==> config.mk <==
export PLATFORM = ihp-sg13g2
export DESIGN_NAME = mips_multicycle_ctrl
export DESIGN_NICKNAME = d
export VERILOG_FILES = /design/src/rtl/mips_multicycle_ctrl.sv
export SDC_FILE = /design/constraint.sdc
export NUM_CORES = 1
export LEC_CHECK = 0
export ABC_AREA = 1
export BUFFER_PORTS_ARGS = -buffer_cell sg13g2_buf_2
export CAP_MARGIN = 5
export CORE_AREA = 30 30 93 96
export CTS_CLUSTER_SIZE = 4
export DETAILED_ROUTE_END_ITERATION = 10
export DIE_AREA = 0 0 123 126
export PLACE_DENSITY = 0.51
export SLEW_MARGIN = 25
export SYNTH_ARGS = -nofsm -noshare
export SYNTH_HDL_FRONTEND = slang
export SYNTH_SLANG_ARGS = --single-unit
==> constraint.sdc <==
create_clock -name clk -period 1.1 [get_ports clk]
set_input_delay 0.11 -clock clk [delete_from_list [all_inputs] [get_ports clk]]
set_output_delay 0.11 -clock clk [all_outputs]
set_load 0.01 [all_outputs]
==> src/rtl/mips_multicycle_ctrl.sv <==
// mips_multicycle_ctrl
// Main control FSM for the multicycle MIPS datapath. Each instruction is
// sequenced through fetch, decode, execute, memory and writeback. The FSM
// drives the datapath mux selects and write enables, and produces the 3-bit
// alu_op used by the ALU control decoder. FETCH, MEMREAD and MEMWRITE wait
// on mem_ready, so the FSM stalls while memory is slow.
//
// Ports
//   clk            system clock, rising edge
//   rst            synchronous active-high reset
//   opcode[5:0]    instr[31:26] from IR, stable from DECODE until FETCH
//   mem_ready      memory access completes this cycle
//   pc_write       unconditional PC load
//   pc_write_cond  PC load if ALU zero (branch)
//   pc_source[1:0] 00 ALU result, 01 ALUOut, 10 jump target
//   iord           0 PC address, 1 ALUOut address
//   mem_read       memory read
//   mem_write      memory write
//   ir_write       IR load
//   mem_to_reg     1 selects MDR as register write data
//   reg_dst        1 rd, 0 rt
//   reg_write      register file write
//   alu_src_a      0 PC, 1 A
//   alu_src_b[1:0] 00 B, 01 const 4, 10 imm, 11 imm<<2
//   alu_op[2:0]    000 add, 001 sub, 010 R-type funct, 011 and, 100 or
//   zero_ext       immediate is zero-extended (andi/ori)
//   illegal_op     unsupported opcode seen in DECODE
//   state[3:0]     current state, for debug
module mips_multicycle_ctrl (
  input  logic       clk,
  input  logic       rst,
  input  logic [5:0] opcode,
  input  logic       mem_ready,
  output logic       pc_write,
  output logic       pc_write_cond,
  output logic [1:0] pc_source,
  output logic       iord,
  output logic       mem_read,
  output logic       mem_write,
  output logic       ir_write,
  output logic       mem_to_reg,
  output logic       reg_dst,
  output logic       reg_write,
  output logic       alu_src_a,
  output logic [1:0] alu_src_b,
  output logic [2:0] alu_op,
  output logic       zero_ext,
  output logic       illegal_op,
  output logic [3:0] state
);

  typedef enum logic [3:0] {
    FETCH    = 4'd0,
    DECODE   = 4'd1,
    MEMADDR  = 4'd2,
    MEMREAD  = 4'd3,
    MEMWB    = 4'd4,
    MEMWRITE = 4'd5,
    EXEC     = 4'd6,
    RWB      = 4'd7,
    BRANCH   = 4'd8,
    JUMP     = 4'd9,
    IEXEC    = 4'd10,
    IWB      = 4'd11
  } state_t;

  localparam logic [5:0] OP_R    = 6'b000000;
  localparam logic [5:0] OP_LW   = 6'b100011;
  localparam logic [5:0] OP_SW   = 6'b101011;
  localparam logic [5:0] OP_BEQ  = 6'b000100;
  localparam logic [5:0] OP_J    = 6'b000010;
  localparam logic [5:0] OP_ADDI = 6'b001000;
  localparam logic [5:0] OP_ANDI = 6'b001100;
  localparam logic [5:0] OP_ORI  = 6'b001101;

  state_t state_q;
  state_t state_d;
  logic   is_logic_imm;

  // andi/ori take a zero-extended immediate in both IEXEC and IWB.
  assign is_logic_imm = (opcode == OP_ANDI) || (opcode == OP_ORI);
  assign state        = state_q;

  // State register. Reset wins over everything, including a memory stall,
  // so a hung access can always be abandoned.
  always_ff @(posedge clk) begin
    if (rst) begin
      state_q <= FETCH;
    end else begin
      state_q <= state_d;
    end
  end

  // Next-state and output decode. Every output starts at 0 and each state
  // only raises what it needs. Stall states hold themselves until mem_ready,
  // and since their outputs depend only on the state (plus mem_ready for the
  // fetch strobes) they stay constant for the whole stall.
  always_comb begin
    state_d       = FETCH;
    pc_write      = 1'b0;
    pc_write_cond = 1'b0;
    pc_source     = 2'b00;
    iord          = 1'b0;
    mem_read      = 1'b0;
    mem_write     = 1'b0;
    ir_write      = 1'b0;
    mem_to_reg    = 1'b0;
    reg_dst       = 1'b0;
    reg_write     = 1'b0;
    alu_src_a     = 1'b0;
    alu_src_b     = 2'b00;
    alu_op        = 3'b000;
    zero_ext      = 1'b0;
    illegal_op    = 1'b0;

    case (state_q)
      FETCH: begin
        mem_read  = 1'b1;
        alu_src_b = 2'b01;
        // IR and PC load only in the cycle the read completes, so each
        // fetch produces exactly one pulse however long it stalls.
        ir_write  = mem_ready;
        pc_write  = mem_ready;
        state_d   = mem_ready ? DECODE : FETCH;
      end
      DECODE: begin
        alu_src_b = 2'b11;
        case (opcode)
          OP_R:                     state_d = EXEC;
          OP_LW, OP_SW:             state_d = MEMADDR;
          OP_BEQ:                   state_d = BRANCH;
          OP_J:                     state_d = JUMP;
          OP_ADDI, OP_ANDI, OP_ORI: state_d = IEXEC;
          default: begin
            state_d    = FETCH;
            illegal_op = 1'b1;
          end
        endcase
      end
      MEMADDR: begin
        alu_src_a = 1'b1;
        alu_src_b = 2'b10;
        if (opcode == OP_LW) begin
          state_d = MEMREAD;
        end else if (opcode == OP_SW) begin
          state_d = MEMWRITE;
        end
      end
      MEMREAD: begin
        mem_read = 1'b1;
        iord     = 1'b1;
        state_d  = mem_ready ? MEMWB : MEMREAD;
      end
      MEMWB: begin
        reg_write  = 1'b1;
        mem_to_reg = 1'b1;
      end
      MEMWRITE: begin
        // mem_write stays up for the whole stall; memory commits on the
        // mem_ready cycle.
        mem_write = 1'b1;
        iord      = 1'b1;
        state_d   = mem_ready ? FETCH : MEMWRITE;
      end
      EXEC: begin
        alu_src_a = 1'b1;
        alu_op    = 3'b010;
        state_d   = RWB;
      end
      RWB: begin
        reg_write = 1'b1;
        reg_dst   = 1'b1;
      end
      BRANCH: begin
        alu_src_a     = 1'b1;
        alu_op        = 3'b001;
        pc_write_cond = 1'b1;
        pc_source     = 2'b01;
      end
      JUMP: begin
        pc_write  = 1'b1;
        pc_source = 2'b10;
      end
      IEXEC: begin
        alu_src_a = 1'b1;
        alu_src_b = 2'b10;
        zero_ext  = is_logic_imm;
        if (opcode == OP_ANDI) begin
          alu_op = 3'b011;
        end else if (opcode == OP_ORI) begin
          alu_op = 3'b100;
        end
        state_d = IWB;
      end
      IWB: begin
        reg_write = 1'b1;
        zero_ext  = is_logic_imm;
      end
      default: begin
        state_d = FETCH;
      end
    endcase

    // Nothing may be written while reset is held, even if the state
    // register still shows a writing state before the reset edge.
    if (rst) begin
      pc_write      = 1'b0;
      pc_write_cond = 1'b0;
      ir_write      = 1'b0;
      mem_write     = 1'b0;
      reg_write     = 1'b0;
      illegal_op    = 1'b0;
    end
  end

endmodule

Word-level counts from Yosys, hierarchy flattened. Cells that the tools add are included.

Input bits: 9. Word-level logic and storage cells: 62. Output and inout bits: 23. Register bits after elaboration: 4.

Muxes and demuxes: 31. Reductions and logical operators: 12. Equality and inequality tests: 18.

Operator list (number): $pmux 4 s7 (1); $pmux 4 s5 (1); $mux 1 (19); $eq 6x4->1 const B (3); $mux 3 (6); $eq 4x3->1 const B (4); $eq 4x4->1 const B (4); $eq 6x6->1 const B (2); $reduce_or 2->1 (5); $pmux 3 s3 (1); $eq 4x2->1 const B (2); $reduce_or 8->1 (1); $eq 6x2->1 const B (1); $eq 6x3->1 const B (1); $logic_not 6->1 (1); $pmux 2 s3 (1); $reduce_or 3->1 (2); $eq 4x1->1 const B (1); $logic_not 4->1 (1); $pmux 2 s2 (1); $reduce_or 4->1 (1); $pmux 1 s2 (1); $logic_or 1x1->1 (1).

Depth between registers and ports, before layout. Gate-level depths: netlist (run 1).

Depth after elaboration: 5. Mapped depth: 7. Gate-level depth less buffers: 7.

Worst setup path after synthesis (run 1). Ideal clock, no wire load.

Path kind: register to output. Start: reg state_q[3], in the netlist state[3]. End: out pc_write. Required time: 990 ps. Arrival time: 732 ps. Stages on the path, launching flop included: 5. Path slack: 258 ps. Buffers on the path: 0. Cell sequence: dfrbpq_1 nor2_2 nand4_1 nor2_2 a21o_1.

Longest elaborated chain between the ends: 3.

RTL lines: start, declared (RTL line 76) `state_t state_q;`; start signal, assigned (RTL line 90) `state_q <= state_d;`; $eq 4x4->1 / $logic_not 4->1 (equally long branches) (RTL line 116) `case (state_q)`; $pmux 1 s2 * (RTL line 116); $mux 1 * (RTL line 206) `if (rst) begin`; end, declared (RTL line 34) `output logic pc_write,`.

Mark *: on every way between the ends. The rest lies on a longest branch, timed or not.

Worst setup path after layout (run 1).
Start: reg state_q[1], in the netlist state[1]. End: out alu_op[0].

Longest elaborated chain between the ends: 2.

RTL lines: $eq 4x4->1 / $eq 4x3->1 (equally long branches) (RTL line 116); $pmux 3 s3 * (RTL line 116); end, declared (RTL line 46) `output logic [2:0] alu_op,`.

Marks and branches as above.

==> results.txt, run 1 <==
Comb power frac: 22.3%
most frequent cells in the layout: buf_2, nor2_1, nand2_1
Setup crit end kind: primary output
Nets: 160
LEAKAGE: 165 nW
RSZ-0062 raised after global routing: false
Die Wd: 123 um
Detail Route Antenna Nets: 0
PortBufs: 31
worst skew pair latency: 0.13 ns
Synth cell types: 18
Ports: 32
Seq pwr share: 55.5%
Max VDD drop: 0.00262 V
largest net degree at the start of global routing: 7
DRC violations left: 0
synthesized area: 0.00101 mm2
core area: 0.00401 mm2
Setup Viol. Count Final: 0
pre-CTS setup slack: 0.118 ns
#FFs+latches synth: 4
NetSw: 0.0793 mW
Max Clk Rate: 985 MHz
area grow syn2layout: 40.5%
Placement Cell Area: 0.00132 mm2
Tightest Pin Transition: 0.167 ns
Critical Path AT: 0.91 ns
CP Class: reg -> out
CTS Root Cell: buf_2
Worst Hold Class: in -> reg
first-pass GRT wire length: 4980 um
Post-CTS Hold Buffers: 0
DR iter-0 viols: 46
Worst Hold Slack: 0.241 ns
die extent in y: 126 um
Final Skew: 0.000861 ns
Final HPWL DP: 2920 um
Largest register FFs: 4
vias in the first global route: 774
Clock power frac: 22.3%
fin cells: 149
grt peak-use layer: Metal2
die area: 0.0155 mm2
max-slew violation count: 0
gpl congestion: 0.555
row count: 17
share of cells above drive strength 1: 34.2%
Total GRT Usage: 2.87%
final hold violation count: 0
period utilisation layout: 92.3%
Net Sw Frac: 21.6%
number of synthesis warnings: 1
crit-path max FO: 6
Final WS setup: 0.0846 ns
commonest non-fill, non-tap cell in the layout: buf_2
initial antenna violation count: 0
final WL: 3330 um
first-pass detailed-route iteration total: 4
worst path required time: 0.99 ns
Reg2Reg Setup Slack: 0.18 ns
diode count: 0
CTS tree: built
max-fanout violation count: 0
clk sink count: 4
mean post-synth cell area: 9.70 um2
Register-to-Register Path Depth: 5
Int Power: 0.288 mW
Hold Crit Depth: 4
RR Startpoint: state[1]
outcome: complete, no violations
max_cap viols: 0
Vias/cell: 5.37
Slew HR: 93.3%
GR Overflow Total: 0
Hold EP: state[1]
power per cell area: 259 mW/mm2
CTS H-tree depth: 1
setup TNS: 0 ns
Metal4 usage: 0%
cts bufs inserted: 3
Setup crit start kind: flip-flop
clock buffer depth: 2
Reg clk slew, reported paths: 0.03 ns
Metal3 Track Usage GR: 4.66%
Final Cell Area: 0.00142 mm2
Post-Synthesis Cells: 104
Initial Util: 25.2%
Metal2 Use GR: 7.11%
sequential element share of the synthesized area: 19.4%
post-detailed-route wirelength per cell: 22.4 um
via count: 800
Well-Tap Cells: 0
Min-Delay Startpoint: opcode[3]
Critical R2R Capture: state[3]
Min Clock Period, post-route: 1.02 ns
placed cells: 139
## repair_timing
| action | in CTS | in global routing |
|---|---|---|
| endpoints found under the setup margin | 2 | 5 |
| cloned | 0 | 0 |
| setup buffers | 3 | 4 |
| resized for setup | 1 | 4 |
| pin swaps | 2 | 2 |
## cell families (layout without fill, tap and decap cells)
| logic type | Yosys count | after routing | synth area share [%] |
|---|---|---|---|
| flip-flops | 4 | 4 | 19.4 |
| AND/OR/NAND/NOR | 70 | 70 | 59.0 |
| buffers and inverters | 18 | 60 | 10.3 |
| AO/OA/AOI/OAI | 11 | 11 | 10.6 |
| other | 1 | 4 | 0.719 |
## cell usage after synthesis
library cell,instances,share of area [%]
inv_1,15,8.1
nand3_1,8,7.2
nor2_2,4,4.3
nor2b_2,1,1.3
nor2b_1,2,1.8
a21o_1,2,2.5
tiehi,1,0.72
nor2_1,21,15
nand4_1,3,3.2
o21ai_1,2,1.8
nor3_1,6,5.4
nand2b_1,1,0.90
dfrbpq_1,4,19
a21oi_1,7,6.3
nand2_2,3,3.2
inv_2,3,2.2
nand2_1,20,14
nor4_2,1,2.2
## worst max path at each step
stage	slack [ns]	from	endpoint	cells after the start
global placement	0.12	state[3]	pc_write	5
global route	0.003	state[2]	alu_op[2]	6
finish	0.08	state[1]	alu_op[0]	5
detailed placement	0.12	state[3]	pc_write	5
floorplan	0.26	state[3]	pc_write	4
CTS	0.008	state[1]	alu_op[1]	5
## metal layers
layer / vias to the layer above / wire (um)
Metal1: 420 / -
Metal2: 362 / 1770
Metal3: 18 / 1470
Metal4: 0 / 89
Metal5: - / 0
## critical path: stages, from the launching register on
cell      delay [ns]
dfrbpq_1        0.26
inv_2           0.08
nor3_2          0.11
nand4_1         0.18
nand2_1         0.06
buf_2           0.09
## final cells by class
class                      instances  area (um2)
multi-input combinational         81         717
tie                                4        29.0
inverter                          18         103
fill                             291        2590
clock buffer                       3        27.2
timing repair buffer              39         339
sequential                         4         201
## through the flow
stage | total power [mW] | util (%)
2_1_floorplan | 0.244 | -
3_3_place_gp | 0.280 | 32.9
3_5_place_dp | 0.280 | 32.9
4_1_cts | 0.364 | 34.2
5_1_grt | 0.389 | 35.3
6_report | 0.368 | 35.3
## power by group through the flow
stage	logic [mW]	registers (mW)	clock network, mW
detailed placement	0.0749	0.205	0
global placement	0.0754	0.205	0
floorplan	0.0386	0.205	0
CTS	0.0765	0.205	0.0834
global route	0.0908	0.204	0.0942
finish	0.0819	0.204	0.0819
No activity file was read; power rests on OpenSTA's default activity.
==> run 2: changes to the inputs <==
--- a/config.mk
+++ b/config.mk
@@ -6,7 +6,7 @@
 export NUM_CORES = 1
 export LEC_CHECK = 0
 export ABC_AREA = 1
-export BUFFER_PORTS_ARGS = -buffer_cell sg13g2_buf_2
+export BUFFER_PORTS_ARGS = -buffer_cell sg13g2_buf_1
 export CAP_MARGIN = 5
 export CORE_AREA = 30 30 93 96
 export CTS_CLUSTER_SIZE = 4
==> run 2 against run 1 <==
Cell area shrank 2.0%. Clock-buffer cell count is the same. Clock power grew 16%. Cell count grew 2.0%. Routed wire length grew 1.1%. First-iteration DRC count grew 43%. Sequential share of layout area grew 0.30 points. Setup slack gained 0.0088 ns. Sequential power is essentially flat. Hold slack gained 0.0059 ns. Global-route usage grew 0.19 points. Core utilization shrank 0.72 points.
==> results.txt, run 2 (synthesized netlist as in run 1, its figures left out) <==
outcome: complete, no violations (unchanged)
CTS tree: built (unchanged)
final WL: 3370 um (was 3330 um)
max_cap viols: 0 (unchanged)
row count: 17 (unchanged)
Ports: 32 (unchanged)
GR Overflow Total: 0 (unchanged)
die area: 0.0155 mm2 (unchanged)
clk sink count: 4 (unchanged)
post-detailed-route wirelength per cell: 22.2 um (was 22.4 um)
Setup crit start kind: flip-flop (unchanged)
clock buffer depth: 2 (unchanged)
area grow syn2layout: 37.6% (was 40.5%)
Max VDD drop: 0.00165 V (was 0.00262 V)
Die Wd: 123 um (unchanged)
Critical Path AT: 0.90 ns (was 0.91 ns)
crit-path max FO: 5 (was 6)
max-slew violation count: 0 (unchanged)
multi-input logic area: 720 um2 (was 717 um2)
Min Clock Period, post-route: 1.01 ns (was 1.02 ns)
Worst Hold Class: in -> reg (unchanged)
share of cells above drive strength 1: 15.1% (was 34.2%)
placed cells: 140 (was 139)
RSZ-0062 raised after global routing: false (unchanged)
cts bufs inserted: 3 (unchanged)
final core occ: 34.6% (was 35.3%)
Setup crit end kind: primary output (unchanged)
Reg area: 201 um2 (unchanged)
CTS H-tree depth: 1 (unchanged)
Critical R2R Capture: state[0] (was state[3])
Final Skew: 0.00856 ns (was 0.000861 ns)
die extent in y: 126 um (unchanged)
most frequent cells in the layout: buf_1, nor2_1, nand2_1 (was buf_2, nor2_1, nand2_1)
Nets: 163 (was 160)
Detail Route Antenna Nets: 0 (unchanged)
Min-Delay Startpoint: opcode[3] (unchanged)
Register-to-Register Path Depth: 7 (was 5)
Post-CTS Hold Buffers: 0 (unchanged)
vias in the first global route: 810 (was 774)
initial antenna violation count: 0 (unchanged)
commonest non-fill, non-tap cell in the layout: buf_1 (was buf_2)
Vias/cell: 5.30 (was 5.37)
RR Startpoint: state[3] (was state[1])
diode count: 0 (unchanged)
worst skew pair latency: 0.14 ns (was 0.13 ns)
Fillers: 297 (was 291)
Final Power: 0.377 mW (was 0.368 mW)
Hold Crit Depth: 4 (unchanged)
LEAKAGE: 163 nW (was 165 nW)
first-pass detailed-route iteration total: 4 (unchanged)
DRC violations left: 0 (unchanged)
Reg2Reg Setup Slack: 0.16 ns (was 0.18 ns)
Setup Viol. Count Final: 0 (unchanged)
power per cell area: 272 mW/mm2 (was 259 mW/mm2)
Reg clk slew, reported paths: 0.04 ns (was 0.03 ns)
via count: 806 (was 800)
Well-Tap Cells: 0 (unchanged)
setup TNS: 0 ns (unchanged)
max-fanout violation count: 0 (unchanged)
CP Class: reg -> out (unchanged)
Initial Util: 25.2% (unchanged)
core area: 0.00401 mm2 (unchanged)
CTS Root Cell: buf_2 (unchanged)
PortBufs: 31 (unchanged)
fin cells: 152 (was 149)
Max Clk Rate: 993 MHz (was 985 MHz)
Hold EP: state[1] (unchanged)
final hold violation count: 0 (unchanged)
Tightest Pin Transition: 0.153 ns (was 0.167 ns)
first-pass GRT wire length: 5240 um (was 4980 um)
largest net degree at the start of global routing: 7 (unchanged)
DR iter-0 viols: 66 (was 46)
Slew HR: 93.9% (was 93.3%)
period utilisation layout: 91.5% (was 92.3%)
Total GRT Usage: 3.05% (was 2.87%)
Worst Hold Slack: 0.247 ns (was 0.241 ns)
gpl congestion: 0.560 (was 0.555)
Largest register FFs: 4 (unchanged)
Final HPWL DP: 2890 um (was 2920 um)
worst path required time: 0.99 ns (about the same)
run 2: final cells by class:
| class | instances | area share [%] |
|---|---|---|
| tie | 4 | 2.09 |
| clock buffer | 3 | 1.96 |
| timing repair buffer | 42 | 22.1 |
| sequential | 4 | 14.5 |
| inverter | 18 | 7.45 |
| multi-input combinational | 81 | 51.9 |
run 2: critical path: stages, from the launching register on:
cell      delay, ns
dfrbpq_2       0.21
inv_1          0.07
nand2_2        0.09
inv_1          0.07
nand3_1        0.11
nor3_1         0.10
buf_2          0.11
run 2: worst max path at each step:
stage               startpoint  cells past startpoint    endpoint  slack, ns
floorplan             state[3]                      4    pc_write       0.26
CTS                   state[1]                      6  illegal_op      0.008
global placement      state[2]                      6  illegal_op       0.15
detailed placement    state[0]                      7  illegal_op       0.12
global route          state[3]                      6  illegal_op      0.003
finish                state[2]                      6   alu_op[2]       0.09
run 2: routing by layer:
layer   vias up  wire length (um)  share of wire, %  global-route usage, %
Metal1      429                 -                 -                      -
Metal2      364              1770                53                   8.04
Metal3       13              1520                45                   4.62
Metal4        0                76               2.3                      0
Metal5        -                 0                 0                      0
run 2: metrics by stage:
step | instance area (um2) | setup WS [ns]
3_3_place_gp | 1270 | 0.152
4_1_cts | 1320 | 0.00824
6_report | 1390 | 0.0934
3_5_place_dp | 1270 | 0.122
5_1_grt | 1390 | 0.00274
2_1_floorplan | 1030 | 0.258
run 2: report_power, final:
group | switching, mW | internal (mW) | total (mW)
Sequential | 0.00199 | 0.201 | 0.203
Combinational | 0.0490 | 0.0295 | 0.0786
Clock | 0.0419 | 0.0533 | 0.0953
Total | 0.0929 | 0.284 | 0.377
run 2: repair_timing:
action                                 CTS  global route
resized for setup                        1             7
endpoints found under the hold margin    0             0
setup buffers                            3             6
pin swaps                                2             3
setup endpoints to repair                2             7
==> run 3: changes to the inputs <==
--- a/config.mk
+++ b/config.mk
@@ -12,6 +12,7 @@
 export CTS_CLUSTER_SIZE = 4
 export DETAILED_ROUTE_END_ITERATION = 10
 export DIE_AREA = 0 0 123 126
+export MAX_ROUTING_LAYER = Metal4
 export PLACE_DENSITY = 0.51
 export SLEW_MARGIN = 25
 export SYNTH_ARGS = -nofsm -noshare
==> run 3 against run 2 <==
Power is 0.26% higher. Cell count stayed put. Setup slack worse by 0.0059 ns. Routed wire length is 0.15% lower. Cell area stayed put. Sequential power hardly changed. Highest routed layer unchanged. Combinational power hardly changed.
==> results.txt, run 3 (synthesized netlist as in run 1, its figures left out) <==
share of cells above drive strength 1: 15.1% (unchanged)
Reg2Reg Setup Slack: 0.16 ns (about the same)
Detail Route Antenna Nets: 0 (unchanged)
gpl congestion: 0.702 (was 0.560)
max-slew violation count: 0 (unchanged)
max_cap viols: 0 (unchanged)
RSZ-0062 raised after global routing: false (unchanged)
CTS H-tree depth: 1 (unchanged)
clk sink count: 4 (unchanged)
most frequent cells in the layout: buf_1, nor2_1, nand2_1 (unchanged)
period utilisation layout: 92.0% (was 91.5%)
post-detailed-route wirelength per cell: 22.1 um (was 22.2 um)
Setup Viol. Count Final: 0 (unchanged)
CP Class: reg -> out (unchanged)
PortBufs: 31 (unchanged)
Setup crit end kind: primary output (unchanged)
area grow syn2layout: 37.6% (unchanged)
first-pass detailed-route iteration total: 4 (unchanged)
Min Clock Period, post-route: 1.01 ns (about the same)
Final Skew: 0.00896 ns (was 0.00856 ns)
final core occ: 34.6% (unchanged)
Max Clk Rate: 988 MHz (was 993 MHz)
Metal4 wire len: 54 um (was 76 um)
initial antenna violation count: 0 (unchanged)
highest routed layer: Metal4 (unchanged)
Fillers: 297 (unchanged)
largest net degree at the start of global routing: 7 (unchanged)
vias in the first global route: 817 (was 810)
Largest register FFs: 4 (unchanged)
die area: 0.0155 mm2 (unchanged)
clock buffer depth: 2 (unchanged)
Max VDD drop: 0.00165 V (about the same)
Setup crit start kind: flip-flop (unchanged)
row count: 17 (unchanged)
Metal2 wire length: 1790 um (was 1770 um)
diode count: 0 (unchanged)
Ports: 32 (unchanged)
Register-to-Register Path Depth: 7 (unchanged)
worst path required time: 0.99 ns (about the same)
final WL: 3360 um (was 3370 um)
cts bufs inserted: 3 (unchanged)
placed cells: 140 (unchanged)
GR Overflow Total: 0 (unchanged)
crit-path max FO: 5 (unchanged)
fin cells: 152 (unchanged)
die extent in y: 126 um (unchanged)
LEAKAGE: 163 nW (unchanged)
Worst Hold Class: in -> reg (unchanged)
Nets: 163 (unchanged)
first-pass GRT wire length: 5270 um (was 5240 um)
Initial Util: 25.2% (unchanged)
CTS tree: built (unchanged)
Critical Path AT: 0.90 ns (about the same)
CTS Root Cell: buf_2 (unchanged)
worst skew pair latency: 0.14 ns (about the same)
DR iter-0 viols: 57 (was 66)
Vias/cell: 5.27 (was 5.30)
Die Wd: 123 um (unchanged)
Hold Crit Depth: 4 (unchanged)
Well-Tap Cells: 0 (unchanged)
Metal3 wire length: 1520 um (about the same)
Slew HR: 93.8% (was 93.9%)
via count: 801 (was 806)
outcome: complete, no violations (unchanged)
Final WS setup: 0.0876 ns (was 0.0934 ns)
core area: 0.00401 mm2 (unchanged)
Total GRT Usage: 4.27% (was 3.05%)
commonest non-fill, non-tap cell in the layout: buf_1 (unchanged)
max-fanout violation count: 0 (unchanged)
power per cell area: 272 mW/mm2 (about the same)
setup TNS: 0 ns (unchanged)
Reg clk slew, reported paths: 0.04 ns (about the same)
pre-CTS setup slack: 0.122 ns (unchanged)
Worst Hold Slack: 0.249 ns (was 0.247 ns)
DRC violations left: 0 (unchanged)
Tightest Pin Transition: 0.154 ns (was 0.153 ns)
Final HPWL DP: 2890 um (unchanged)
final hold violation count: 0 (unchanged)
## run 3: cell counts in the layout (fill, tap and decap cells not counted)
No cell type changed its count.
## run 3: path summary, 6_finish.rpt
| path | from | to |
|---|---|---|
| worst min register to register | state[3] | state[3] |
| worst max register to register | state[3] | state[0] |
| worst max-delay path | state[2] | alu_op[2] |
| worst min-delay path | opcode[3] | state[1] |
## run 3: routing by layer
layer   vias to the layer above  GRT usage, %
Metal5                        -             -
Metal1                      429             -
Metal2                      362          8.10
Metal4                        0             0
Metal3                       10          4.59
## run 3: final cells by class
type	count	area (um2)	area share, %
Timing Repair Buffer	42	307	22.1
Clock buffer	3	27.2	1.96
Sequential cell	4	201	14.5
Multi-Input combinational cell	81	720	51.9
Inverter	18	103	7.45
Tie cell	4	29.0	2.09
## run 3: per-stage QoR
| stage | instance area [um2] | power [mW] |
|---|---|---|
| finish | 1390 | 0.378 |
| global route | 1390 | 0.404 |
| CTS | 1320 | 0.375 |
| detailed placement | 1270 | 0.275 |
| global placement | 1270 | 0.274 |
| floorplan | 1030 | 0.244 |
## run 3: where the power goes
part	switching, mW	internal, mW	total, mW
sequential	0.00199	0.201	0.203
clock	0.0428	0.0533	0.0963
combinational	0.0491	0.0295	0.0786
## run 3: critical path, stage by stage (launching register included)
cell and delay (ns):
dfrbpq_2 0.21, inv_1 0.07, nand2_2 0.09, inv_1 0.07, nand3_1 0.11, nor3_1 0.10
buf_2 0.11
## run 3: repair_timing
action / CTS / global route
setup endpoints to repair: 2 / 8
pin swaps: 2 / 3
gates cloned: 0 / 0
setup buffers: 3 / 6
hold buffers: 0 / 0
resized for setup: 1 / 7
